===== src/rtl/video_timing_gen.sv =====
// ---------------------------------------------------------------------------
// video_timing_gen
//
// Progressive raster timing generator. Walks the beam position across each
// line (active, front porch, sync, back porch) and down each frame in the
// same order, and produces syncs, data-enable and line/frame start strobes.
// Default mode is 640x480@60 (800 x 525 totals).
//
// Ports:
//   i_clk          pixel-domain clock (only clock)
//   i_rst_n        asynchronous active-low reset (release synchronized
//                  externally)
//   i_en           pixel advance enable
//   o_x, o_y       beam position, 0..H_TOTAL-1 / 0..V_TOTAL-1
//   o_h_sync       horizontal sync, polarity from H_SYNC_POL
//   o_v_sync       vertical sync, polarity from V_SYNC_POL
//   o_de           high inside the visible area
//   o_line_start   one-cycle strobe after an advance that lands on x == 0
//   o_frame_start  one-cycle strobe after an advance that lands on (0,0)
//   o_frame_cnt    frame counter, only when VTG_FRAME_CNT_EN is defined
//
// Optional feature macro: VTG_FRAME_CNT_EN
// ---------------------------------------------------------------------------
module video_timing_gen #(
    parameter int H_ACTIVE   = 640,
    parameter int H_FP       = 16,
    parameter int H_SYNC     = 96,
    parameter int H_BP       = 48,
    parameter int V_ACTIVE   = 480,
    parameter int V_FP       = 10,
    parameter int V_SYNC     = 2,
    parameter int V_BP       = 33,
    parameter int H_SYNC_POL = 0,
    parameter int V_SYNC_POL = 0
) (
    input  logic        i_clk,
    input  logic        i_rst_n,
    input  logic        i_en,
    output logic [15:0] o_x,
    output logic [15:0] o_y,
    output logic        o_h_sync,
    output logic        o_v_sync,
    output logic        o_de,
    output logic        o_line_start,
    output logic        o_frame_start
`ifdef VTG_FRAME_CNT_EN
    ,
    output logic [15:0] o_frame_cnt
`endif
);

    localparam int H_TOTAL = H_ACTIVE + H_FP + H_SYNC + H_BP;
    localparam int V_TOTAL = V_ACTIVE + V_FP + V_SYNC + V_BP;

    if (H_TOTAL > 65535 || V_TOTAL > 65535) begin : g_total_check
        $error("video_timing_gen: H_TOTAL/V_TOTAL exceed 16-bit counter range");
    end

    localparam logic [15:0] H_LAST       = 16'(H_TOTAL - 1);
    localparam logic [15:0] V_LAST       = 16'(V_TOTAL - 1);
    localparam logic [15:0] H_ACT        = 16'(H_ACTIVE);
    localparam logic [15:0] V_ACT        = 16'(V_ACTIVE);
    localparam logic [15:0] H_SYNC_START = 16'(H_ACTIVE + H_FP);
    localparam logic [15:0] H_SYNC_END   = 16'(H_ACTIVE + H_FP + H_SYNC);
    localparam logic [15:0] V_SYNC_START = 16'(V_ACTIVE + V_FP);
    localparam logic [15:0] V_SYNC_END   = 16'(V_ACTIVE + V_FP + V_SYNC);

    // Physical level of each sync while inactive; XOR with the active flag
    // gives the driven level.
    localparam logic H_IDLE = (H_SYNC_POL == 0);
    localparam logic V_IDLE = (V_SYNC_POL == 0);

    logic [15:0] r_x;
    logic [15:0] r_y;
    logic        r_h_sync;
    logic        r_v_sync;
    logic        r_de;
    logic        r_line_start;
    logic        r_frame_start;

    logic        w_x_last;
    logic        w_y_last;
    logic [15:0] w_x_nxt;
    logic [15:0] w_y_nxt;
    logic        w_de_nxt;
    logic        w_h_sync_nxt;
    logic        w_v_sync_nxt;

    // Next-position decode. Levels are registered from these so they line
    // up with the position registers without an extra cycle of latency.
    always_comb begin
        // NOTE: every signal gets a default at the top of a combinational
        // block so no path leaves it unassigned and infers a latch.
        w_x_last = (r_x == H_LAST);
        w_y_last = (r_y == V_LAST);
        w_x_nxt  = w_x_last ? 16'd0 : r_x + 16'd1;
        w_y_nxt  = r_y;
        if (w_x_last) begin
            w_y_nxt = w_y_last ? 16'd0 : r_y + 16'd1;
        end
        w_de_nxt     = (w_x_nxt < H_ACT) && (w_y_nxt < V_ACT);
        w_h_sync_nxt = ((w_x_nxt >= H_SYNC_START) && (w_x_nxt < H_SYNC_END)) ^ H_IDLE;
        w_v_sync_nxt = ((w_y_nxt >= V_SYNC_START) && (w_y_nxt < V_SYNC_END)) ^ V_IDLE;
    end

    // Reset parks the beam on the last pixel of the frame so the first
    // enabled edge lands on (0,0) and raises both strobes.
    always_ff @(posedge i_clk or negedge i_rst_n) begin
        // NOTE: sequential state uses non-blocking assignments so every
        // register samples pre-edge values regardless of statement order.
        if (!i_rst_n) begin
            r_x           <= H_LAST;
            r_y           <= V_LAST;
            r_de          <= 1'b0;
            r_h_sync      <= H_IDLE;
            r_v_sync      <= V_IDLE;
            r_line_start  <= 1'b0;
            r_frame_start <= 1'b0;
        end else begin
            // Strobes clear on every edge; only an advancing edge can raise
            // them, so a held enable never stretches them.
            r_line_start  <= 1'b0;
            r_frame_start <= 1'b0;
            if (i_en) begin
                r_x           <= w_x_nxt;
                r_y           <= w_y_nxt;
                r_de          <= w_de_nxt;
                r_h_sync      <= w_h_sync_nxt;
                r_v_sync      <= w_v_sync_nxt;
                r_line_start  <= w_x_last;
                r_frame_start <= w_x_last && w_y_last;
            end
        end
    end

`ifdef VTG_FRAME_CNT_EN
    logic [15:0] r_frame_cnt;

    // Counts the same event that raises o_frame_start; wraps naturally.
    always_ff @(posedge i_clk or negedge i_rst_n) begin
        if (!i_rst_n) begin
            r_frame_cnt <= 16'd0;
        end else if (i_en && w_x_last && w_y_last) begin
            r_frame_cnt <= r_frame_cnt + 16'd1;
        end
    end

    assign o_frame_cnt = r_frame_cnt;
`endif

    assign o_x           = r_x;
    assign o_y           = r_y;
    assign o_h_sync      = r_h_sync;
    assign o_v_sync      = r_v_sync;
    assign o_de          = r_de;
    assign o_line_start  = r_line_start;
    assign o_frame_start = r_frame_start;

endmodule


===== config.mk =====
export PLATFORM = ihp-sg13g2
export DESIGN_NAME = video_timing_gen
export DESIGN_NICKNAME = d
export VERILOG_FILES = /design/src/rtl/video_timing_gen.sv
export SDC_FILE = /design/constraint.sdc
export NUM_CORES = 1
export LEC_CHECK = 0
export ABC_CLOCK_PERIOD_IN_PS = 1540
export BUFFER_PORTS_ARGS = -buffer_cell sg13g2_buf_2
export CAP_MARGIN = 20
export CELL_PAD_IN_SITES_DETAIL_PLACEMENT = 0
export CELL_PAD_IN_SITES_GLOBAL_PLACEMENT = 1
export CORE_UTILIZATION = 40
export CTS_CLUSTER_DIAMETER = 30
export DETAILED_ROUTE_END_ITERATION = 12
export GPL_ROUTABILITY_DRIVEN = 0
export PLACE_DENSITY_LB_ADDON = 0.1
export SYNTH_ARGS = -nofsm -noshare
export SYNTH_HDL_FRONTEND = slang
export SYNTH_SLANG_ARGS = --single-unit
export TNS_END_PERCENT = 10

===== constraint.sdc =====
create_clock -name i_clk -period 1.54 [get_ports i_clk]
set_input_delay 0.077 -clock i_clk [delete_from_list [all_inputs] [get_ports i_clk]]
set_output_delay 0.077 -clock i_clk [all_outputs]
set_load 0.005 [all_outputs]

Word level (Yosys, flattened, before mapping)
Cells that the tools add are included.
W data, S select, Z words.
{"block": "totals", "in_bits": 3, "word_cells": 28, "regBits": 37, "out_inout_bits": 37}
{"block": "classes", "n_reduce_logical": 4, "n_lt_le_gt_ge": 6, "mux": 5, "addsub": 2, "bitwise": 2, "eq_ne": 2}
{"op": "$mux W16", "count": 3}
{"op": "$add A16 B1 Y16 const B", "count": 2}
{"op": "$eq A16 B10 Y1 const B", "count": 2}
{"op": "$lt A16 B10 Y1 const B", "count": 2}
{"op": "$lt A16 B9 Y1 const B", "count": 2}
{"op": "$ge A16 B10 Y1 const B", "count": 1}
{"op": "$ge A16 B9 Y1 const B", "count": 1}
{"op": "$logic_and A1 B1 Y1", "count": 4}
{"op": "$mux W1", "count": 2}
{"op": "$not A1 Y1", "count": 2}

Longest topological paths before layout
Gate-level depths: netlist of run 1.
{"block": "logic_depth", "ltp_word": 6, "ltp_mapped": 10, "depth_no_buf": 7}

Least setup slack after synthesis of run 1
No wires, ideal clock.
{"block": "synth_timing", "kind": "register to register", "from": "register r_x[5], in the netlist o_x[5]", "to": "register r_y[15], in the netlist o_y[15]", "path_slack_ns": 0.186, "setup_time_ns": 0.123, "required_ns": 1.417, "period_less_slack_ns": 1.354, "t_arrival_ns": 1.231, "stages_incl_launch_ff": 9, "path_buffers": 2, "cell_sequence": "dfrbpq_1 buf_8 nor4_2 and4_1 buf_8 nand3_1 nor3_2 nand4_1 xnor2_1"}
{"block": "synth_between", "elab_chain_len": 2}
{"item": "start: declaration", "line": "73", "source": "logic [15:0] r_x;"}
{"item": "start signal: assignment", "line": "125", "source": "r_x <= w_x_nxt;"}
{"item": "$eq A16 B10 Y1", "line": "94", "source": "w_x_last = (r_x == H_LAST);"}
{"item": "$mux W16", "line": "98", "source": "if (w_x_last) begin"}
{"item": "end signal: assignment", "line": "126", "source": "r_y <= w_y_nxt;"}
{"item": "end: declaration", "line": "74", "source": "logic [15:0] r_y;"}
No other way between the ends.
A chain may end at the register's enable or synchronous reset.

Worst setup path in the final report of run 1
{"block": "layout_timing", "from": "register r_x[10], in the netlist o_x[10]", "to": "register r_y[12], in the netlist o_y[12]"}
Same word-level chain as after synthesis.

==> results of run 1 <==
## cell families (layout without fill, tap and decap cells)
kind of cell    after synthesis  in the layout  synth area share
xor+xnor                     26             26            0.1079
simple gates                 92             92            0.2548
flops                        37             37            0.5184
mux                           3              3           0.01609
buf+inv                      24             95           0.05086
compound gates               19             19           0.05188
## state kept, by name, indices dropped and copies added (netlist names)
signal,cells
o_h_sync,1
o_x,16
o_frame_start,1
o_y,16
o_line_start,1
o_de,1
o_v_sync,1
## final cells by class
cell class	instances	area, µm²	share of cell area
clock buffers	9	130.6	0.03183
repair buffers	64	535.2	0.1304
inverters	19	103.4	0.02520
clock inverters	3	16.33	0.003979
multi-input cells	140	1506	0.3669
flip-flops and latches	37	1813	0.4416
## per-stage QoR
stage	worst slack, ps	hold slack (ps)	instances	power, W
after floorplan	186.0	174.0	201	0.001629
after global placement	127.5	260.5	255	0.001734
after detailed placement	69.56	266.7	255	0.001741
after CTS	45.51	23.28	267	0.002187
after global routing	-9.728	11.14	272	0.002265
final	116.9	28.34	272	0.002166
## synthesized netlist by cell type (all sizes together), types with 2 or more instances
cell,number,share of area
nand3b,4,0.015
nor4,7,0.028
nand2b,2,0.0052
nand2,17,0.035
and4,3,0.013
nand4,6,0.019
mux2,3,0.016
a21o,2,0.0073
xnor2,21,0.087
inv,19,0.030
nor3,14,0.040
and2,5,0.013
a21oi,3,0.0078
or4,2,0.0083
buf,5,0.021
xor2,5,0.021
nor2,11,0.023
nand3,18,0.047
o21ai,13,0.034
dfrbpq,37,0.52
## worst min-delay path by stage
stage / slack, ps / startpoint / end / cells after the start
3_3_place_gp: 260 / i_en / o_x[0]$_DFFE_PN1P_ / 2
3_5_place_dp: 270 / i_en / o_x[0]$_DFFE_PN1P_ / 2
2_1_floorplan: 170 / i_rst_n / o_de$_DFFE_PN0P_ / 0
5_1_grt: 10 / i_en / o_x[0]$_DFFE_PN1P_ / 2
4_1_cts: 20 / i_en / o_x[0]$_DFFE_PN1P_ / 2
6_report: 30 / i_en / o_x[0]$_DFFE_PN1P_ / 2
## routing by layer
layer / part of all wire / up-vias
Metal3: 0.44 / 12
Metal4: 0.0064 / 0
Metal2: 0.55 / 712
Metal5: 0 / -
Metal1: - / 859
## report_power, final
| group | internal (W) | switching (W) | total [W] |
|---|---|---|---|
| logic | 0.000117 | 0.000130 | 0.000248 |
| clock network | 0.000220 | 0.000224 | 0.000443 |
| registers | 0.00140 | 0.0000696 | 0.00147 |
| total | 0.00174 | 0.000423 | 0.00217 |
==> run metrics, run 1 <==
slowest library cell on the worst path=dfrbpq_1; detailed router's first-iteration violation count=approximately 90; diode count=0; post-DR wirelength/cell=around 25 µm; Clock Skews=5.686 ps; Achievable Freq=between 700 and 800 MHz; CP Cell Sequence=nor4_2 > and4_1 > nand3_1 > nor3_2 > buf_1 > nand3_1 > xnor2_1; via count=1583; summed negative setup slack over all endpoints=0 ps; data arrival time of the critical path=~1500 ps; shortest period the worst path allows=1423 ps; via count of the first global-routing pass=approximately 1700; Syn Nets=~200; CP Buf/Inv Count=1; capturing instance or port of the critical path=o_y[12]$_DFFE_PN0P_; GR Util Metal2=0.1579; Slew headroom=0.8924; count of endpoints failing setup in the final report=0; slew at the pin closest to its max-slew limit=269.9 ps; Hold Violations, Final=0; global-route Metal3 utilization=0.09384; Levels on crit path=7; number of H-tree levels=3; Worst IR Drop VDD=between 4000 and 5000 µV; Crit path top cell by count=nand3_1; area of the die=16510 µm²; Worst Path Required=around 1700 ps; wire length of the first global-routing pass=10.77 mm; # DRC=0; number of gates resized after cts=0; fraction of final layout cells with drive strength greater than 1=0.1985; detailed-routed wire length on Metal4=44 µm; most frequent cells in the layout=buf_2 (39), dfrbpq_1 (37), buf_1 (25), inv_1 (22), xnor2_1 (21); number of max-slew violations in the final report=0; number of vias per cell after detailed routing=5.820; pins over their fanout limit=0; Synth cell types=29; final worst-path cycle share=0.9241; count of hold-fix buffers inserted at cts=0; highest cell delay on the worst timing path=220 ps; worst min-delay path class=primary input to register; cell area power density=527.7 nW/µm²; worst reg2reg path endpoint=o_y[12]$_DFFE_PN0P_; count of state elements after synthesis=37; post-synthesis cell count=201; number of tapcells=0; number of nets in the finished design=274; synthesis-to-finish area growth=17.38%; share of the core filled with cells=0.4858; core box area=8448 µm²; startpoint-to-endpoint class of the critical path=register to register; sequential share of the synthesized area=0.5184; Metal4 layer usage reported by global route=0.0008658; routed length on Metal3=3.034 mm; die extent in y=128.5 µm; max-capacitance violation count=0; synthesized cell area=3496 µm²; detailed-route wire length=6.823 mm; starting density of the core=0.4139; I/O pins=40; status=finished clean; syn avg cell area=17.39 µm²; pin count of the biggest net entering global routing=9; number of buffer cells added on primary ports=39; Antenna Nets Post-Route=0; peak fanout along the critical path=5; horizontal die dimension=128.5 µm; cell family with most CP delay=simple AND/OR/NAND/NOR gates; total CTS buffers=9; Sink Count=37; Rows=24; nature of the critical path startpoint=register; fillcell total=517; wire length on Metal2=3.743 mm; Synth Flop Type=dfrbpq_1; number of search-and-repair iterations in the first detailed-routing pass=4; number of setup buffers added after CTS=0; most common cell after layout, fill and taps aside=buf_2; total congestion overflow after global routing=0; start of the worst register-to-register path=o_x[10]$_DFFE_PN0P_; cell area reported after detailed placement=~4000 µm²; worst r2r path cells=7; TritonCTS clock tree=done; GR peak layer=Metal2; root buffer cell=buf_4; Reg2Reg Setup Slack=120 ps; clk buf depth=2; number of warnings reported in the yosys synthesis log=1; kind of end point of the critical path=register; Clock transition at path regs=40 ps; Static Leak=283.5 nW; antenna violations before repair=0; insertion delay of the later-clocked pin in the worst-skew pair=about 230 ps; overall routing resource usage=0.06124; final design instance area without fill=4104 µm²; CP startpoint=o_x[10]$_DFFE_PN0P_; DP Wirelength=5.258 mm
Power figures use the tool's default switching activity.
==> inputs of run 2 (changes only) <==
CTS_BUF_LIST = sg13g2_buf_16   (was not set)
==> run 2 against run 1 <==
Net effect: first-iteration DRC count is 11% lower; utilization is 3.4 points higher; count of clock-buffer cells in the layout stayed put; clock skew fell by 3.6 ps; critical endpoint unchanged; highest routed layer is now Metal5.
==> run metrics, run 2 (same netlist as run 1, synthesis figures left out) <==
Min-Delay Path Depth=2 (unchanged); number of placed cells counting well taps=255 (unchanged); clk buf depth=2 (unchanged); Clock Skews=2.074 ps (-3.612 ps); root buffer cell=buf_16; Worst IR Drop VDD=4768 µV (+1.2%); Metal4 layer usage reported by global route=0.0008658 (unchanged); number of vias per cell after detailed routing=5.849 (+0.51%); status=finished clean; diode count=0 (unchanged); synthesis-to-finish area growth=25.64%; GR peak layer=Metal2; Worst Path Required=1580 ps (-70 ps); horizontal die dimension=128.5 µm (unchanged); worst reg2reg path endpoint=o_y[12]$_DFFE_PN0P_; worst r2r path cells=7 (unchanged); Reg2Reg Setup Slack=120 ps (about the same); Achievable Freq=703.0 MHz (about the same); number of search-and-repair iterations in the first detailed-routing pass=4 (unchanged); Rows=24 (unchanged); final worst-path cycle share=0.9236 (about the same); via count=1591 (+0.51%); peak fanout along the critical path=5 (unchanged); I/O pins=40 (unchanged); startpoint-to-endpoint class of the critical path=register to register; number of nets in the finished design=274 (unchanged); start of the worst register-to-register path=o_x[10]$_DFFE_PN0P_; number of H-tree levels=3 (unchanged); worst min-delay path startpoint=i_en; kind of end point of the critical path=register; nature of the critical path startpoint=register; Antenna Nets Post-Route=0 (unchanged); capture endpoint of the worst hold path=o_x[0]$_DFFE_PN1P_; slew at the pin closest to its max-slew limit=255.8 ps (-14.06 ps); Slew headroom=0.8980 (+0.005607); shortest period the worst path allows=1422 ps (-0.6560 ps); area of the die=16510 µm² (unchanged); overall routing resource usage=0.06111 (-0.0001256); setup repair after global routing missed its margin=false; most common cell after layout, fill and taps aside=buf_2; worst min-delay path class=primary input to register; max-capacitance violation count=0 (unchanged); Sink Count=37 (unchanged); number of max-slew violations in the final report=0 (unchanged); data arrival time of the critical path=1460 ps (-80 ps); global-route Metal3 utilization=0.09251 (-0.001325); GR Util Metal2=0.1590 (+0.001154); most frequent cells in the layout=buf_2 (39), dfrbpq_1 (37), buf_1 (25), inv_1 (22), xnor2_1 (21); # DRC=0 (unchanged); fraction of final layout cells with drive strength greater than 1=0.2022 (+0.003676); detailed-route wire length=6.808 mm (-0.22%); summed negative setup slack over all endpoints=0 ps (unchanged); overall power after layout=0.002910 W (+34%); cell area power density=662.5 nW/µm² (+26%); via count of the first global-routing pass=1652 (-0.18%); Hold Violations, Final=0 (unchanged); core box area=8448 µm² (unchanged); pins over their fanout limit=0 (unchanged); Finished Layout Cells=272 (unchanged); TritonCTS clock tree=done; post-DR wirelength/cell=25.03 µm (-0.22%); number of buffer cells added on primary ports=39 (unchanged); count of hold-fix buffers inserted at cts=0 (unchanged); count of endpoints failing setup in the final report=0 (unchanged); pin count of the biggest net entering global routing=9 (unchanged); total CTS buffers=9 (unchanged); wire length of the first global-routing pass=10.78 mm (about the same); total congestion overflow after global routing=0 (unchanged); Clock transition at path regs=20 ps (-20 ps); die extent in y=128.5 µm (unchanged); antenna violations before repair=0 (unchanged); DP Wirelength=5.258 mm (unchanged); starting density of the core=0.4139 (unchanged); insertion delay of the later-clocked pin in the worst-skew pair=160 ps (-70 ps); detailed router's first-iteration violation count=78 (-11%); number of tapcells=0 (unchanged); Static Leak=274.4 nW (-3.2%); final-layout worst hold slack=105.1 ps (+76.76 ps)
## run 2: worst max path at each step
stage                   startpoint                  end
4_1_cts        o_x[10]$_DFFE_PN0P_  o_y[15]$_DFFE_PN0P_
2_1_floorplan   o_x[5]$_DFFE_PN0P_  o_y[15]$_DFFE_PN0P_
3_5_place_dp   o_x[10]$_DFFE_PN0P_  o_y[15]$_DFFE_PN0P_
3_3_place_gp   o_x[10]$_DFFE_PN0P_  o_y[15]$_DFFE_PN0P_
5_1_grt         o_y[5]$_DFFE_PN0P_  o_y[11]$_DFFE_PN0P_
6_report       o_x[10]$_DFFE_PN0P_  o_y[12]$_DFFE_PN0P_
## run 2: area by class of cell
type | count | area [µm²]
Timing Repair Buffer | 64 | 535.2
Clock buffer | 9 | 408.2
Sequential cell | 37 | 1813
Fill cell | 500 | 4055
Multi-Input combinational cell | 140 | 1517
Clock inverter | 3 | 16.33
Inverter | 19 | 103.4
## run 2: worst max-delay path: stages (launching register included)
cell and delay, ps:
dfrbpq_1 220, nor4_2 190, and4_1 220, nand3_1 180, nor3_2 190, buf_1 110
nand3_1 90, xnor2_1 100
## run 2: layer usage
metal	up-vias	routed length (µm)	part of all wire
Metal5	-	21	0.0031
Metal4	2	113	0.017
Metal3	25	2977	0.44
Metal2	701	3695	0.54
Metal1	863	-	-
## run 2: metrics by stage
| stage | util | cell area [µm²] | setup WS (ps) |
|---|---|---|---|
| 4_1_cts | 0.5144 | 4345 | 50.06 |
| 6_report | 0.5200 | 4393 | 117.6 |
| 5_1_grt | 0.5200 | 4393 | 0.5452 |
| 3_5_place_dp | 0.4641 | 3921 | 69.56 |
| 2_1_floorplan | - | 3496 | 186.0 |
| 3_3_place_gp | 0.4641 | 3921 | 127.5 |
## run 2: power by group
part           internal (W)  switching [W]  total, W
combinational      0.000119       0.000130  0.000249
clock              0.000853       0.000323   0.00118
sequential          0.00141      0.0000740   0.00149
## run 2: what timing repair did
item | CTS | global route
setup buffers | 0 | 5
endpoints found under the setup margin | 0 | 4
gates resized for setup | 0 | 1
==> inputs of run 3 (changes only) <==
RECOVER_POWER = 50   (was not set)
==> run 3 against run 2 <==
Net effect: power is essentially flat; non-clock buffer count is the same; combinational power shrank 2%; maximum frequency grew 0.26%; setup slack gained 3.7 ps; sequential cell count is the same; utilization shrank 0.45 points; global-route usage is the same; final area shrank 0.87%.
==> run metrics, run 3 (same netlist as run 1, synthesis figures left out) <==
Clock transition at path regs=20 ps (about the same); max-capacitance violation count=0 (unchanged); most frequent cells in the layout=buf_1 (46), dfrbpq_1 (37), inv_1 (22), xnor2_1 (21); Clock Skews=1.896 ps (-0.1776 ps); most common cell after layout, fill and taps aside=buf_1; antenna violations before repair=0 (unchanged); detailed-route wire length=6.785 mm (-0.34%); kind of end point of the critical path=register; total CTS buffers=9 (unchanged); root buffer cell=buf_16; nature of the critical path startpoint=register; fin worst setup slack=121.3 ps (+3.714 ps); die extent in y=128.5 µm (unchanged); worst min-delay path class=primary input to register; DP Wirelength=5.258 mm (unchanged); number of vias per cell after detailed routing=5.838 (-0.19%); fraction of final layout cells with drive strength greater than 1=0.1250 (-0.07721); status=finished clean; shortest period the worst path allows=1419 ps (-3.714 ps); total congestion overflow after global routing=0 (unchanged); setup repair after global routing missed its margin=false; area of the die=16510 µm² (unchanged); core box area=8448 µm² (unchanged); cell area power density=667.9 nW/µm² (+0.81%); TritonCTS clock tree=done; peak fanout along the critical path=5 (unchanged); synthesis-to-finish area growth=24.55%; final worst-path cycle share=0.9212 (-0.002412); Sink Count=37 (unchanged); pin count of the biggest net entering global routing=9 (unchanged); Worst IR Drop VDD=4768 µV (about the same); share of the core filled with cells=0.5155 (-0.004510); Static Leak=273.9 nW (-0.19%); number of tapcells=0 (unchanged); data arrival time of the critical path=1460 ps (about the same); pins over their fanout limit=0 (unchanged); Worst Path Required=1580 ps (about the same); horizontal die dimension=128.5 µm (unchanged); Rows=24 (unchanged); via count of the first global-routing pass=1652 (unchanged); overall routing resource usage=0.06111 (unchanged); Hold Violations, Final=0 (unchanged); number of H-tree levels=3 (unchanged); overall power after layout=0.002908 W (about the same); Antenna Nets Post-Route=0 (unchanged); count of endpoints failing setup in the final report=0 (unchanged); worst slack at placement=69.56 ps (unchanged); starting density of the core=0.4139 (unchanged); number of search-and-repair iterations in the first detailed-routing pass=4 (unchanged); Slew headroom=0.8976 (about the same); post-DR wirelength/cell=24.94 µm (-0.34%); number of nets in the finished design=274 (unchanged); number of max-slew violations in the final report=0 (unchanged); insertion delay of the later-clocked pin in the worst-skew pair=160 ps (about the same); number of buffer cells added on primary ports=39 (unchanged); wire length of the first global-routing pass=10.78 mm (unchanged); I/O pins=40 (unchanged); final-layout worst hold slack=105.1 ps (+0.04200 ps); diode count=0 (unchanged); detailed router's first-iteration violation count=80 (+2.6%); via count=1588 (-0.19%); # DRC=0 (unchanged); Achievable Freq=704.9 MHz (+0.26%); startpoint-to-endpoint class of the critical path=register to register; slew at the pin closest to its max-slew limit=256.7 ps (+0.9348 ps); summed negative setup slack over all endpoints=0 ps (unchanged); clk buf depth=2 (unchanged); fillcell total=511 (+2.2%)
## run 3: worst paths after layout
path                                      start  slack, ps                endpoint  cells after the start
setup reg to reg            o_x[10]$_DFFE_PN0P_        120     o_y[12]$_DFFE_PN0P_                      7
min in group asynchronous               i_rst_n        260  o_line_start$_DFF_PN0_                      1
setup / recovery            o_x[10]$_DFFE_PN0P_        120     o_y[12]$_DFFE_PN0P_                      7
hold reg to reg            o_h_sync$_DFFE_PN1P_        280    o_h_sync$_DFFE_PN1P_                      2
max in group asynchronous               i_rst_n        860     o_y[15]$_DFFE_PN0P_                      3
hold / removal                             i_en        110      o_x[0]$_DFFE_PN1P_                      2
## run 3: metrics by stage
stage / std cells / cell area (µm²)
CTS: 267 / 4345
floorplan: 201 / 3496
global route: 272 / 4355
detailed placement: 255 / 3921
finish: 272 / 4355
global placement: 255 / 3921
## run 3: final cells by class
type / count / area, µm² / area share
sequential: 37 / 1813 / 0.4163
multi-input combinational: 140 / 1517 / 0.3483
timing repair buffer: 64 / 497.1 / 0.1142
clock buffer: 9 / 408.2 / 0.09375
inverter: 19 / 103.4 / 0.02375
clock inverter: 3 / 16.33 / 0.003750
## run 3: worst max-delay path: stages (launching register included)
cell and delay (ps):
dfrbpq_1 210, nor4_2 190, and4_1 220, nand3_1 180, nor3_2 190, buf_1 110, nand3_1 90, xnor2_1 100
## run 3: where the power goes
| part | internal, W | total [W] | switching (W) |
|---|---|---|---|
| registers | 0.00141 | 0.00149 | 0.0000740 |
| clock network | 0.000853 | 0.00118 | 0.000325 |
| logic | 0.000115 | 0.000245 | 0.000130 |
## run 3: per-layer routing
layer	routed length, µm	track usage	up-vias
Metal1	-	-	863
Metal2	3679	0.1590	708
Metal3	3008	0.09251	17
Metal4	97	0.0008658	0
Metal5	0	0	-
## run 3: what timing repair did
| action | CTS | global route |
|---|---|---|
| setup buffers | 0 | 5 |
| endpoints found under the setup margin | 0 | 4 |
| endpoints found under the hold margin | 0 | 0 |
| hold buffers | 0 | 0 |
| gates resized for setup | 0 | 1 |
